File: config.mk
export PLATFORM = ihp-sg13g2
export DESIGN_NAME = vga_timing_gen
export DESIGN_NICKNAME = d
export VERILOG_FILES = /design/src/rtl/vga_timing_gen.sv
export SDC_FILE = /design/constraint.sdc
export NUM_CORES = 1
export LEC_CHECK = 0
export BUFFER_PORTS_ARGS = -buffer_cell sg13g2_buf_2
export CAP_MARGIN = 15
export CORE_MARGIN = 20
export CORE_UTILIZATION = 25
export CTS_CLUSTER_DIAMETER = 80
export DETAILED_ROUTE_END_ITERATION = 7
export HOLD_SLACK_MARGIN = 0.03
export SYNTH_ARGS = -nofsm -noshare
export SYNTH_HDL_FRONTEND = slang
export SYNTH_SLANG_ARGS = --single-unit
File: constraint.sdc
create_clock -name clk -period 4.12 [get_ports clk]
set_input_delay 0.824 -clock clk [delete_from_list [all_inputs] [get_ports clk]]
set_output_delay 0.824 -clock clk [all_outputs]
set_load 0.005 [all_outputs]
File: src/rtl/vga_timing_gen.sv
// vga_timing_gen: parametrised VGA sync generator.
// A programmable divider produces the pixel strobe, and column and row counters
// follow it. hsync, vsync and visible are registered from the next-state position,
// so they change on the same clock edge as col/row.
// Timing is reprogrammable at runtime. A write lands in a pending copy, and that
// copy becomes active only on the new_frame cycle, so a mode switch never tears.
module vga_timing_gen #(
  parameter int c_clk_div      = 4,
  parameter int c_nb_div       = 4,
  parameter int c_nb_pxls      = 11,
  parameter int c_nb_lines     = 10,
  parameter int c_hsync_act    = 0,
  parameter int c_vsync_act    = 0,
  parameter int c_pxl_visible  = 640,
  parameter int c_pxl_fporch   = 16,
  parameter int c_pxl_synch    = 96,
  parameter int c_pxl_total    = 800,
  parameter int c_line_visible = 480,
  parameter int c_line_fporch  = 9,
  parameter int c_line_synch   = 2,
  parameter int c_line_total   = 520
) (
  input  logic                  rst,
  input  logic                  clk,
  input  logic                  cfg_wr,
  input  logic [c_nb_pxls-1:0]  cfg_h_visible,
  input  logic [c_nb_pxls-1:0]  cfg_h_fporch,
  input  logic [c_nb_pxls-1:0]  cfg_h_synch,
  input  logic [c_nb_pxls-1:0]  cfg_h_total,
  input  logic [c_nb_lines-1:0] cfg_v_visible,
  input  logic [c_nb_lines-1:0] cfg_v_fporch,
  input  logic [c_nb_lines-1:0] cfg_v_synch,
  input  logic [c_nb_lines-1:0] cfg_v_total,
  output logic                  cfg_pend,
  output logic                  new_pxl,
  output logic                  new_line,
  output logic                  new_frame,
  output logic [c_nb_pxls-1:0]  col,
  output logic [c_nb_lines-1:0] row,
  output logic                  visible,
  output logic                  hsync,
  output logic                  vsync
);

  typedef struct packed {
    logic [c_nb_pxls-1:0]  h_visible;
    logic [c_nb_pxls-1:0]  h_fporch;
    logic [c_nb_pxls-1:0]  h_synch;
    logic [c_nb_pxls-1:0]  h_total;
    logic [c_nb_lines-1:0] v_visible;
    logic [c_nb_lines-1:0] v_fporch;
    logic [c_nb_lines-1:0] v_synch;
    logic [c_nb_lines-1:0] v_total;
  } timing_t;

  localparam timing_t c_act_rst = '{
    h_visible: c_nb_pxls'(c_pxl_visible),
    h_fporch:  c_nb_pxls'(c_pxl_fporch),
    h_synch:   c_nb_pxls'(c_pxl_synch),
    h_total:   c_nb_pxls'(c_pxl_total),
    v_visible: c_nb_lines'(c_line_visible),
    v_fporch:  c_nb_lines'(c_line_fporch),
    v_synch:   c_nb_lines'(c_line_synch),
    v_total:   c_nb_lines'(c_line_total)
  };

  localparam logic [c_nb_div-1:0] c_div_last = c_nb_div'(c_clk_div - 1);
  localparam logic c_hs_on = 1'(c_hsync_act);
  localparam logic c_vs_on = 1'(c_vsync_act);

  // Sync window bounds carry two extra bits. The stop bound adds three
  // counter-width terms, and it must not wrap even with every field at its maximum.
  localparam int c_hw = c_nb_pxls + 2;
  localparam int c_vw = c_nb_lines + 2;

  logic [c_nb_div-1:0]   div_q, div_d;
  logic [c_nb_pxls-1:0]  col_q, col_d;
  logic [c_nb_lines-1:0] row_q, row_d;
  timing_t               act_q, act_d;
  timing_t               pend_q, pend_d;
  logic                  cfg_pend_q, cfg_pend_d;
  logic                  visible_q, visible_d;
  logic                  hsync_q, hsync_d;
  logic                  vsync_q, vsync_d;

  logic [c_nb_pxls-1:0]  h_last;
  logic [c_nb_lines-1:0] v_last;
  logic                  last_col;
  logic                  last_row;
  logic                  apply;
  logic [c_hw-1:0]       hs_start, hs_stop;
  logic [c_vw-1:0]       vs_start, vs_stop;

  // Divider, column and row counters. A total of 0 behaves as 1, which pins the counter at 0.
  always_comb begin
    new_pxl   = (div_q == c_div_last);
    div_d     = new_pxl ? '0 : div_q + 1'b1;
    h_last    = (act_q.h_total == '0) ? '0 : act_q.h_total - 1'b1;
    v_last    = (act_q.v_total == '0) ? '0 : act_q.v_total - 1'b1;
    last_col  = (col_q == h_last);
    last_row  = (row_q == v_last);
    new_line  = new_pxl & last_col;
    new_frame = new_line & last_row;
    col_d     = col_q;
    row_d     = row_q;
    if (new_pxl) col_d = last_col ? '0 : col_q + 1'b1;
    if (new_line) row_d = last_row ? '0 : row_q + 1'b1;
  end

  // Pending/active config. A write that lands on the apply cycle stays pending for the next frame.
  always_comb begin
    apply      = new_frame & cfg_pend_q;
    act_d      = apply ? pend_q : act_q;
    pend_d     = pend_q;
    cfg_pend_d = cfg_pend_q & ~apply;
    if (cfg_wr) begin
      pend_d = '{cfg_h_visible, cfg_h_fporch, cfg_h_synch, cfg_h_total,
                 cfg_v_visible, cfg_v_fporch, cfg_v_synch, cfg_v_total};
      cfg_pend_d = 1'b1;
    end
  end

  // Decode from the next position and the config that will govern it, so the registered outputs have zero skew.
  always_comb begin
    hs_start  = {2'b00, act_d.h_visible} + {2'b00, act_d.h_fporch};
    hs_stop   = hs_start + {2'b00, act_d.h_synch};
    vs_start  = {2'b00, act_d.v_visible} + {2'b00, act_d.v_fporch};
    vs_stop   = vs_start + {2'b00, act_d.v_synch};
    visible_d = (col_d < act_d.h_visible) && (row_d < act_d.v_visible);
    hsync_d   = (({2'b00, col_d} >= hs_start) && ({2'b00, col_d} < hs_stop)) ? c_hs_on : ~c_hs_on;
    vsync_d   = (({2'b00, row_d} >= vs_start) && ({2'b00, row_d} < vs_stop)) ? c_vs_on : ~c_vs_on;
  end

  // State registers. Reset discards any pending config and restores the parameter timing.
  always_ff @(posedge clk or posedge rst) begin
    if (rst) begin
      div_q      <= '0;
      col_q      <= '0;
      row_q      <= '0;
      act_q      <= c_act_rst;
      pend_q     <= '0;
      cfg_pend_q <= 1'b0;
      visible_q  <= 1'b0;
      hsync_q    <= ~c_hs_on;
      vsync_q    <= ~c_vs_on;
    end else begin
      div_q      <= div_d;
      col_q      <= col_d;
      row_q      <= row_d;
      act_q      <= act_d;
      pend_q     <= pend_d;
      cfg_pend_q <= cfg_pend_d;
      visible_q  <= visible_d;
      hsync_q    <= hsync_d;
      vsync_q    <= vsync_d;
    end
  end

  assign col      = col_q;
  assign row      = row_q;
  assign cfg_pend = cfg_pend_q;
  assign visible  = visible_q;
  assign hsync    = hsync_q;
  assign vsync    = vsync_q;

endmodule

# ---- Word-level counts from Yosys, hierarchy flattened
# Cells that the tools add are included.
dict set report totals {
  regBits 197
  in_bits 87
  output_inout_bits 28
}
dict set report op_classes {
  add_sub_neg 9
  n_lt_le_gt_ge 6
  eq_ne 3
  muxes 11
  bitwise 5
  reduce_logical 5
}
# op count
set ops {}
lappend ops {{$mux W84} 1}
lappend ops {{$mux W11} 3}
lappend ops {{$mux W10} 3}
lappend ops {{$add A12 B11 Y13} 1}
lappend ops {{$lt A11 B13 Y1} 1}
lappend ops {{$add A11 B10 Y12} 1}
lappend ops {{$add A11 B11 Y12} 1}
lappend ops {{$ge A11 B12 Y1} 1}
lappend ops {{$lt A10 B12 Y1} 1}
lappend ops {{$add A10 B10 Y11} 1}
lappend ops {{$add A11 B1 Y11 const B} 1}
lappend ops {{$eq A11 B11 Y1} 1}
lappend ops {{$ge A10 B11 Y1} 1}
lappend ops {{$logic_not A11 Y1} 1}
lappend ops {{$lt A11 B11 Y1} 1}
lappend ops {{$sub A11 B1 Y11 const B} 1}
lappend ops {{$add A10 B1 Y10 const B} 1}
lappend ops {{$eq A10 B10 Y1} 1}
lappend ops {{$logic_not A10 Y1} 1}
lappend ops {{$lt A10 B10 Y1} 1}
lappend ops {{$sub A10 B1 Y10 const B} 1}
lappend ops {{$add A4 B1 Y4 const B} 1}
lappend ops {{$and A1 B1 Y1} 4}
lappend ops {{$eq A4 B2 Y1 const B} 1}
lappend ops {{4 further kinds} 8}

# ---- Depth between registers and ports, before layout
# Gate-level depths: netlist of the first run.
dict set report depth {
  ltp_word 12
  mapped_depth 25
  ltp_nobuf 19
}

# ---- Worst setup path before layout of the first run
# No wires, ideal clock.
dict set report synth_path {
  kind {reg2reg}
  start {register act_q[41] (netlist name)}
  end {register hsync_q, in the netlist hsync}
  setup_ns 0.138
  arrival_ns 3.010
  slack_ns 0.971
  stages_incl_launch_ff 23
  path_buffers 4
  period_less_slack_ns 3.149
  cell_sequence {dfrbpq_1 buf_8 or4_1 buf_4 nor4_1 mux2_1 or4_1 nor4_2 and2_1 buf_8 buf_8 nand3_1 a221oi_1 nor3_1 o21ai_1 o21ai_1 nor2b_1 o21ai_1 xnor2_1 mux2_1 o21ai_1 a22oi_1 a221oi_1}
}
dict set report synth_between {
  elab_chain_cells 12
}
# item line
set synth_lines {}
lappend synth_lines {{from (decl)} 79} ;# timing_t act_q, act_d;
lappend synth_lines {{from (signal assigned)} 140} ;# act_q <= c_act_rst;
lappend synth_lines {{from (signal assigned)} 150} ;# act_q <= act_d;
lappend synth_lines {{$sub A11 B1 Y11 / $logic_not A11 Y1 (equally long branches)} 98} ;# h_last = (act_q.h_total == '0) ? '0 : act_q.h_total - 1'b1;
lappend synth_lines {{$mux W11 *} 98}
lappend synth_lines {{$eq A11 B11 Y1 *} 100} ;# last_col = (col_q == h_last);
lappend synth_lines {{$and A1 B1 Y1} 102} ;# new_line = new_pxl & last_col;
lappend synth_lines {{$and A1 B1 Y1} 103} ;# new_frame = new_line & last_row;
lappend synth_lines {{$and A1 B1 Y1} 112} ;# apply = new_frame & cfg_pend_q;
lappend synth_lines {{$mux W84} 113} ;# act_d = apply ? pend_q : act_q;
lappend synth_lines {{$add A11 B11 Y12} 125} ;# hs_start = {2'b00, act_d.h_visible} + {2'b00, act_d.h_fporch};
lappend synth_lines {{$add A12 B11 Y13} 126} ;# hs_stop = hs_start + {2'b00, act_d.h_synch};
lappend synth_lines {{$lt A11 B13 Y1} 130} ;# hsync_d = (({2'b00, col_d} >= hs_start) && ({2'b00, col_d} < hs_stop)) ? c_hs_on : ~c_hs_on;
lappend synth_lines {{$logic_and A1 B1 Y1 *} 130}
lappend synth_lines {{$mux W1 *} 130}
lappend synth_lines {{to (signal assigned)} 144} ;# hsync_q <= ~c_hs_on;
lappend synth_lines {{to (signal assigned)} 154} ;# hsync_q <= hsync_d;
lappend synth_lines {{to (decl)} 83} ;# logic hsync_q, hsync_d;
# Every way passes the cells marked *; elsewhere a longest branch is shown, timed or not.
# A chain may end at the register's enable or synchronous reset.

# ---- Final worst setup path of the first run
dict set report layout_path {
  start {register act_q[41] (netlist name)}
  end {register vsync_q, in the netlist vsync}
}
dict set report layout_between {
  elab_chain_cells 12
}
# item line
set layout_lines {}
lappend layout_lines {{$sub A11 B1 Y11 / $logic_not A11 Y1 (equally long branches)} 98}
lappend layout_lines {{$mux W11 *} 98}
lappend layout_lines {{$eq A11 B11 Y1 *} 100}
lappend layout_lines {{$and A1 B1 Y1 *} 102}
lappend layout_lines {{$and A1 B1 Y1} 103}
lappend layout_lines {{$and A1 B1 Y1} 112}
lappend layout_lines {{$mux W84} 113}
lappend layout_lines {{$add A10 B10 Y11} 127} ;# vs_start = {2'b00, act_d.v_visible} + {2'b00, act_d.v_fporch};
lappend layout_lines {{$add A11 B10 Y12} 128} ;# vs_stop = vs_start + {2'b00, act_d.v_synch};
lappend layout_lines {{$lt A10 B12 Y1} 131} ;# vsync_d = (({2'b00, row_d} >= vs_start) && ({2'b00, row_d} < vs_stop)) ? c_vs_on : ~c_vs_on;
lappend layout_lines {{$logic_and A1 B1 Y1 *} 131}
lappend layout_lines {{$mux W1 *} 131}
lappend layout_lines {{to (signal assigned)} 145} ;# vsync_q <= ~c_vs_on;
lappend layout_lines {{to (signal assigned)} 155} ;# vsync_q <= vsync_d;
lappend layout_lines {{to (decl)} 84} ;# logic vsync_q, vsync_d;
# Marks and branches as above.

==> flow_summary.yaml, run 1 <==
global_route:
  grt_pass1_wl_mm: 77.5
  antenna_found_initial: 0
  grt_pass1_vias: 11100
  grt_usage: 0.0555
  gr-total-overflow: 0
  grt_max_degree: 17
sta:
  max_slew.worst_pin.slew_ps: 388
  finalSetupViolCount: 0
  drv_fanout: 1
  min_period_ps: 3900
  finalWorstSetupSlack_ps: 223
  final.setup_skew_ps: 7.40
  period_share: 0.946
  slew_viol_final: 0
  finalHoldViolCount: 0
  fmax_ghz: 0.257
  relSlewSlack: 0.845
clock_tree:
  cts_root_buf: "buf_16"
  clock-sinks: 197
  cts_buffer_depth: 3
  clk_pin_slew_ps: 20
  cts_htree_levels: 5
  clk-insertion-delay-late_ps: 300
  numCtsBuffers: 49
  cts_tree: "done"
  hold_buffers: 0
floorplanning:
  coreArea_sq_um: 92200
  start_util: 0.253
  rows: 80
  die_w_um: 345
  die_area_sq_um: 119000
  ios: 115
  die_y_um: 345
  tap_cells: 0
synthesis:
  syn-num-nets: 1560
  synth_largest_area_cell: "dfrbpq_1"
  ys_warn_count: 1
  postSynthAreaPerCell_sq_um: 15.8
  synth_common_cells: "dfrbpq_1 (197), mux2_1 (136), o21ai_1 (132)"
  synth_top_area_share: 0.414
  synth_area_sq_um: 23300
  synth_seq_cells: 197
  synth.yosys.seq_area_share: 0.414
  postSynthCellCount: 1473
  synthTopCellsByArea: "dfrbpq_1 (41%), mux2_1 (11%), o21ai_1 (5.1%)"
  synth.most_common_cell: "dfrbpq_1"
  synth.distinct_cells: 37
  synthFlopType: "dfrbpq_1"
pwr:
  p_leak_nw: 4270
  total_power_mw: 5.38
  p_per_area_nw_per_um2: 205
  vdd_drop_max_mv: 3.00
detailed_routing:
  antenna_left: 0
  dr.pass1.iters: 4
  drt-total-wl_mm: 51.3
  route.detailed.drc: 0
  routedWlPerCell_um: 31.5
  vias: 11200
  routed_via_density: 6.87
  drtIter0Drc: 606
worst_setup_path:
  cp.required_ps: 4290
  crit_path_max_fanout: 7
  end_kind: "flop"
  arrival_ps: 4060
  start_kind: "flop"
  worstSetupPathType: "flop to flop"
layout:
  area_growth_syn_to_layout_pct: 12.4
  utilization: 0.284
  n_antenna_cell: 0
  drive_gt1_frac: 0.121
  nNetsFinal: 1714
  fin_area_sq_um: 26200
hold_path:
  hp-class: "flop to flop"
placed_design:
  gp_congestion: 0.490
  port_buffers: 114
  place_ws_ps: 204
  placed_cell_area_sq_um: 23900
  dpl.hpwl_mm: 40.9
status:
  violations: "fanout limit"
  status: "finished, violations left"
job:
  drv_cap: 0
==> per-stage QoR <==
stage / hold slack, ps / std cells / setup TNS, ps
after floorplan: 257 / 1473 / 0
after global placement: 283 / 1571 / 0
after detailed placement: 273 / 1571 / 0
after CTS: 278 / 1625 / 0
after global routing: 291 / 1630 / -28.3
final: 276 / 1630 / 0
==> worst max-delay path, stage by stage, from the launching register on <==
cell and delay (ps):
dfrbpq_1 230, or4_1 320, nor4_1 220, mux2_1 230
or4_1 220, nor4_2 190, and2_1 220, buf_1 170
nand3_1 130, a221oi_1 320, nor2_1 110, a221oi_1 350
nor2_1 110, a221oi_1 170, nand3_1 190, xnor2_1 170
a221oi_1 100, nor4_1 190, a21oi_1 60, a22oi_1 80
==> layout make-up <==
cell class | instances | area [sq um]
Fill cell | 6150 | 66000
Multi-Input combinational cell | 1076 | 12000
Inverter | 80 | 439
Clock buffer | 49 | 2220
Timing Repair Buffer | 223 | 1850
Clock inverter | 5 | 27.2
Sequential cell | 197 | 9650
==> cells by family (layout without fill, tap and decap cells) <==
group           after synthesis  count (layout)  share of synthesized area
compound gates              308             308                      0.139
xor+xnor                    110             110                     0.0685
flops                       197             197                      0.414
buf+inv                     200             357                     0.0703
simple gates                522             522                      0.203
mux                         136             136                      0.106
==> where the power goes <==
group	total [mW]	switching (mW)	internal, mW
Combinational	0.241	0.124	0.117
Clock	2.43	0.702	1.73
Sequential	2.71	0.0497	2.66
==> final timing paths <==
kind	startpoint	end	slack [ps]	cells past startpoint
max reg2reg	act_q[41]	vsync	220	19
min in group asynchronous	rst	row[4]	840	2
max in group asynchronous	rst	act_q[62]	2250	6
min reg2reg	pend_q[9]	act_q[9]	280	1
min	pend_q[9]	act_q[9]	280	1
max	act_q[41]	vsync	220	19
==> timing repair <==
item | in CTS | in global routing
setup endpoints to repair | 0 | 1
resized for setup | 0 | 3
setup buffers | 0 | 5
endpoints found under the hold margin | 0 | 0
==> layer usage <==
metal / track usage / wire [um]
Metal4: 0.000676 / 1690
Metal3: 0.0896 / 22900
Metal5: 0 / 14
Metal2: 0.136 / 26700
==> sequential cells by signal (all words and copies together), names as in the netlist <==
register	flops
act_q	84
cfg_pend	1
col	11
div_q	4
hsync	1
pend_q	84
row	10
visible	1
vsync	1
==> cell usage in the layout (no fill, tap or decap), drive strengths merged <==
cell type,instances
dfrbpq,197
o21ai,132
and3,13
inv,85
nor4,20
and4,7
nand3b,10
xor2,31
or2,31
buf,272
xnor2,79
nand3,60
a21o,23
a21oi,76
nand2b,19
a22oi,25
nor2b,26
nor2,97
a221oi,52
nand4,21
nor3,48
and2,27
mux2,136
or3,8
or4,13
nand2,122
No activity file was read; power rests on OpenSTA's default activity.
==> run 2, diff against run 1 <==
--- a/config.mk
+++ b/config.mk
@@ -12,6 +12,7 @@
 export CTS_CLUSTER_DIAMETER = 80
 export DETAILED_ROUTE_END_ITERATION = 7
 export HOLD_SLACK_MARGIN = 0.03
+export REMOVE_ABC_BUFFERS = 1
 export SYNTH_ARGS = -nofsm -noshare
 export SYNTH_HDL_FRONTEND = slang
 export SYNTH_SLANG_ARGS = --single-unit
==> constraint.sdc (replaced) <==
create_clock -name clk -period 4.12 [get_ports clk]
set_input_delay 0.412 -clock clk [delete_from_list [all_inputs] [get_ports clk]]
set_output_delay 0.412 -clock clk [all_outputs]
set_load 0.005 [all_outputs]
==> run 2 against run 1 <==
The run still ends with fanout limit unresolved. Highest routed layer unchanged. Register-to-register slack improved by 40 ps. Global-route usage fell by 0.083 points. Utilization barely moved. Fmax rose by 0.93%. Critical path type unchanged. Final area fell by 0.13%. Clock power barely moved. Critical path depth did not move. Sequential share of layout area barely moved. Routed wire length fell by 3.0%. Non-clock buffer count fell by 3. Largest power group unchanged. Die area did not move. Sequential cell count did not move.
==> flow_summary.yaml, run 2 (same netlist as run 1, synthesis figures left out) <==
detailed_routing:
  route.detailed.drc: 0
  routed_via_density: 6.67
  dr.pass1.iters: 5
  vias: 10900
  drt-total-wl_mm: 49.8
  antenna_left: 0
  routedWlPerCell_um: 30.6
  drtIter0Drc: 538
layout:
  area_growth_syn_to_layout_pct: 12.3
  n_antenna_cell: 0
  drive_gt1_frac: 0.117
  fin_cells: 1627
  fillers: 6153
  final_cell_mix: "dfrbpq_1 (197), mux2_1 (136), o21ai_1 (132)"
  nNetsFinal: 1711
  final_common_cell: "dfrbpq_1"
floorplanning:
  die_w_um: 345
  rows: 80
  tap_cells: 0
  die_y_um: 345
  die_area_sq_um: 119000
  coreArea_sq_um: 92200
  start_util: 0.253
  ios: 115
worst_setup_path:
  end_kind: "flop"
  cp.required_ps: 4290
  path_cells: "or4_1, nor4_1, mux2_1, or4_1, nor4_2, and2_1, nand2_2, buf_1, a21oi_1, a22oi_1, a21oi_2, nor2_1, a221oi_1, nand3_1, xnor2_1, a221oi_1, nor4_1, a21oi_1, a22oi_1"
  arrival_ps: 4030
  critPathSlowestCell: "or4_1"
  worstSetupPathType: "flop to flop"
  max_stage_delay_ps: 290
  crit_path_max_fanout: 8
  start_kind: "flop"
clock_tree:
  clock-sinks: 197
  numCtsBuffers: 49
  cts_root_buf: "buf_16"
  cts_buffer_depth: 3
  post_cts_resized: 0
  clk_pin_slew_ps: 20
  cts_tree: "done"
  clk-insertion-delay-late_ps: 300
  cts_htree_levels: 5
sta:
  period_share: 0.937
  max_slew.worst_pin.slew_ps: 393
  min_period_ps: 3860
  final.setup_skew_ps: 12.5
  finalSetupViolCount: 0
  drv_fanout: 1
  fmax_ghz: 0.259
  slew_viol_final: 0
  rsz0062_at_grt: "true"
  finalHoldViolCount: 0
  relSlewSlack: 0.843
hold_path:
  hp-class: "flop to flop"
placed_design:
  dpl.hpwl_mm: 40.0
  gp_congestion: 0.499
  place_inst: 1572
  port_buffers: 114
global_route:
  antenna_found_initial: 0
  grt_pass1_vias: 11200
  gr-total-overflow: 0
  grt_usage: 0.0546
  grt_pass1_wl_mm: 77.0
  grt_max_degree: 17
job:
  drv_cap: 0
status:
  status: "finished, violations left"
  violations: "fanout limit"
pwr:
  vdd_drop_max_mv: 4.27
  total_power_mw: 5.37
  p_leak_nw: 4280
  p_per_area_nw_per_um2: 205
run 2: area by class of cell:
type	count	area, sq um	area share
multi-input cells	1076	12000	0.459
clock buffers	49	2220	0.0849
inverters	80	437	0.0167
flip-flops and latches	197	9650	0.369
clock inverters	5	27.2	0.00104
repair buffers	220	1820	0.0694
run 2: timing repair:
item	in CTS	in global routing
setup buffers	0	1
hold buffers	0	0
setup endpoints to repair	0	3
run 2: final timing paths:
kind                            slack, ps         end      start  cells after the start
worst min-delay path                  280    act_q[3]  pend_q[3]                      1
worst max-delay path                  260       vsync  act_q[40]                     19
worst min register to register        280    act_q[3]  pend_q[3]                      1
max in group asynchronous            2570  pend_q[24]        rst                      7
min in group asynchronous             610  pend_q[72]        rst                      3
worst max register to register        260       vsync  act_q[40]                     19
run 2: worst max-delay path: cells and delay by family (launching register included):
| family | cells | cell delay [ps] |
|---|---|---|
| muxes | 1 | 220 |
| AOI/OAI and AO/OA | 7 | 1050 |
| xor gates and xnor gates | 1 | 160 |
| DFF | 1 | 230 |
| and+or+nand+nor | 9 | 1800 |
| buffers and inverters | 1 | 260 |
run 2: metrics by stage:
| step | hold slack (ps) | worst slack [ps] | util | cell area, sq um | setup TNS, ps |
|---|---|---|---|---|---|
| finish | 278 | 259 | 0.284 | 26200 | 0 |
| global route | 245 | -106 | 0.284 | 26200 | -203 |
| CTS | 234 | 220 | 0.284 | 26200 | 0 |
| detailed placement | 277 | 238 | 0.260 | 23900 | 0 |
| global placement | 270 | 380 | 0.260 | 23900 | 0 |
| floorplan | 257 | -1030 | - | 22100 | -2230 |
run 2: metal layers:
metal | share of wire | track usage | wire, um
Metal5 | 0.0014 | 0 | 70
Metal4 | 0.027 | 0.000142 | 1360
Metal3 | 0.46 | 0.0924 | 22800
Metal2 | 0.51 | 0.129 | 25500
run 2: report_power, final:
part	switching, mW	internal (mW)
Combinational	0.123	0.117
Sequential	0.0445	2.66
Clock	0.699	1.73
Total	0.866	4.50
==> run 3, diff against run 2 <==
--- a/config.mk
+++ b/config.mk
@@ -7,7 +7,6 @@
 export LEC_CHECK = 0
 export BUFFER_PORTS_ARGS = -buffer_cell sg13g2_buf_2
 export CAP_MARGIN = 15
-export CORE_MARGIN = 20
 export CORE_UTILIZATION = 25
 export CTS_CLUSTER_DIAMETER = 80
 export DETAILED_ROUTE_END_ITERATION = 7
==> run 3 against run 2 <==
Clock power about the same. Critical path depth grew 1. Via count down 0.16%. Final cell count down 0.12%. Critical path type unchanged. Count of clock-buffer cells in the layout stayed put. Power is 0.15% lower. The run still ends with fanout limit unresolved. Die area fell by 2.9%.
==> flow_summary.yaml, run 3 (same netlist as run 1, synthesis figures left out) <==
floorplanning:
  start_util: 0.253
  die_area_sq_um: 116000
  die_w_um: 340
  rows: 80
  die_y_um: 340
  tap_cells: 0
  coreArea_sq_um: 92200
  ios: 115
layout:
  area_growth_syn_to_layout_pct: 12.3
  n_antenna_cell: 0
  final_common_cell: "dfrbpq_1"
  fin_cells: 1625
  nNetsFinal: 1709
  final_cell_mix: "dfrbpq_1 (197), mux2_1 (136), o21ai_1 (132)"
  fillers: 6157
  drive_gt1_frac: 0.119
  utilization: 0.284
sta:
  min_period_ps: 3820
  holdWs_ps: 273
  period_share: 0.928
  slew_viol_final: 0
  drv_fanout: 1
  max_slew.worst_pin.slew_ps: 403
  finalSetupViolCount: 0
  finalHoldViolCount: 0
  final.setup_skew_ps: 11.9
  rsz0062_at_grt: "false"
  fmax_ghz: 0.262
  relSlewSlack: 0.839
worst_setup_path:
  crit_path_frequent_cell: "o21ai_1"
  worstSetupPathType: "flop to flop"
  max_stage_delay_ps: 260
  critPathSlowestCell: "or4_1"
  start_kind: "flop"
  crit_path_max_fanout: 8
  rr_worst_depth: 20
  critical_path_depth: 20
  cp.required_ps: 4280
  crit_family: "compound AO/OA/AOI/OAI gates"
  path_cells: "or4_1, buf_1, or4_1, a21o_1, a221oi_1, and4_1, and2_1, nand2_2, buf_1, a221oi_1, nor3_1, o21ai_1, o21ai_1, nor2b_1, o21ai_1, xnor2_1, mux2_1, o21ai_1, a22oi_1, a221oi_1"
  arrival_ps: 3980
  path_buf_inv: 2
  end_kind: "flop"
clock_tree:
  clock-sinks: 197
  numCtsBuffers: 49
  hold_buffers: 0
  clk-insertion-delay-late_ps: 300
  cts_root_buf: "buf_16"
  clk_pin_slew_ps: 20
  cts_buffer_depth: 3
  cts_htree_levels: 5
  cts_tree: "done"
detailed_routing:
  route.detailed.drc: 0
  dr.pass1.iters: 5
  routedWlPerCell_um: 30.8
  wl_metal3_mm: 23.0
  routed-wl-metal4_mm: 1.12
  drt-total-wl_mm: 50.1
  vias: 10800
  routed_via_density: 6.67
  metal2_length_mm: 25.9
  drtIter0Drc: 645
  antenna_left: 0
hold_path:
  hp-class: "flop to flop"
  hold_depth: 1
global_route:
  gr-total-overflow: 0
  grt_usage: 0.0555
  grt_max_degree: 17
  antenna_found_initial: 0
  grt_pass1_vias: 10900
  grt_pass1_wl_mm: 76.4
pwr:
  vdd_drop_max_mv: 1.77
  p_leak_nw: 4280
  p_per_area_nw_per_um2: 205
  total_power_mw: 5.36
status:
  status: "finished, violations left"
  violations: "fanout limit"
placed_design:
  port_buffers: 114
  dpl.hpwl_mm: 40.2
  place_inst: 1571
  gp_congestion: 0.498
job:
  drv_cap: 0
[run 3: changes by cell type in the layout (fill, tap and decap cells not counted)]
cell,change
buf_1,-3
nor2_2,+1
nor2_1,-1
buf_4,+1
[run 3: layout make-up]
class                      instances  area, sq um  share of cell area
clock buffer                      49         2220              0.0849
clock inverter                     5         27.2             0.00104
inverter                          80          437              0.0167
multi-input combinational       1076        12000               0.460
sequential                       197         9650               0.369
timing repair buffer             218         1810              0.0691
[run 3: timing repair]
item	in CTS	in global routing
gates resized for setup	0	1
setup endpoints to repair	0	1
setup buffers	0	0
[run 3: path summary, 6_finish.rpt]
check	startpoint	end	slack, ps
max	act_q[40]	hsync	300
min	pend_q[3]	act_q[3]	270
max reg2reg	act_q[40]	hsync	300
min reg2reg	pend_q[3]	act_q[3]	270
max in group asynchronous	rst	pend_q[4]	2550
min in group asynchronous	rst	pend_q[83]	450
[run 3: stage by stage]
step / area [sq um] / setup slack [ps] / TNS [ps]
floorplan: 22100 / -1030 / -2230
global placement: 23900 / 442 / 0
detailed placement: 23900 / 292 / 0
CTS: 26200 / 280 / 0
global route: 26200 / 31.6 / 0
finish: 26200 / 297 / 0
[run 3: layer usage]
layer	share of wire	GRT usage	vias up
Metal2	0.52	0.133	4978
Metal4	0.022	0	2
Metal1	-	-	5594
Metal5	0.00058	0	-
Metal3	0.46	0.0926	268
[run 3: report_power, final]
| group | total [mW] | switching (mW) | internal [mW] |
|---|---|---|---|
| Sequential | 2.70 | 0.0453 | 2.66 |
| Clock | 2.42 | 0.690 | 1.73 |
| Combinational | 0.240 | 0.123 | 0.117 |
| Total | 5.36 | 0.859 | 4.50 |
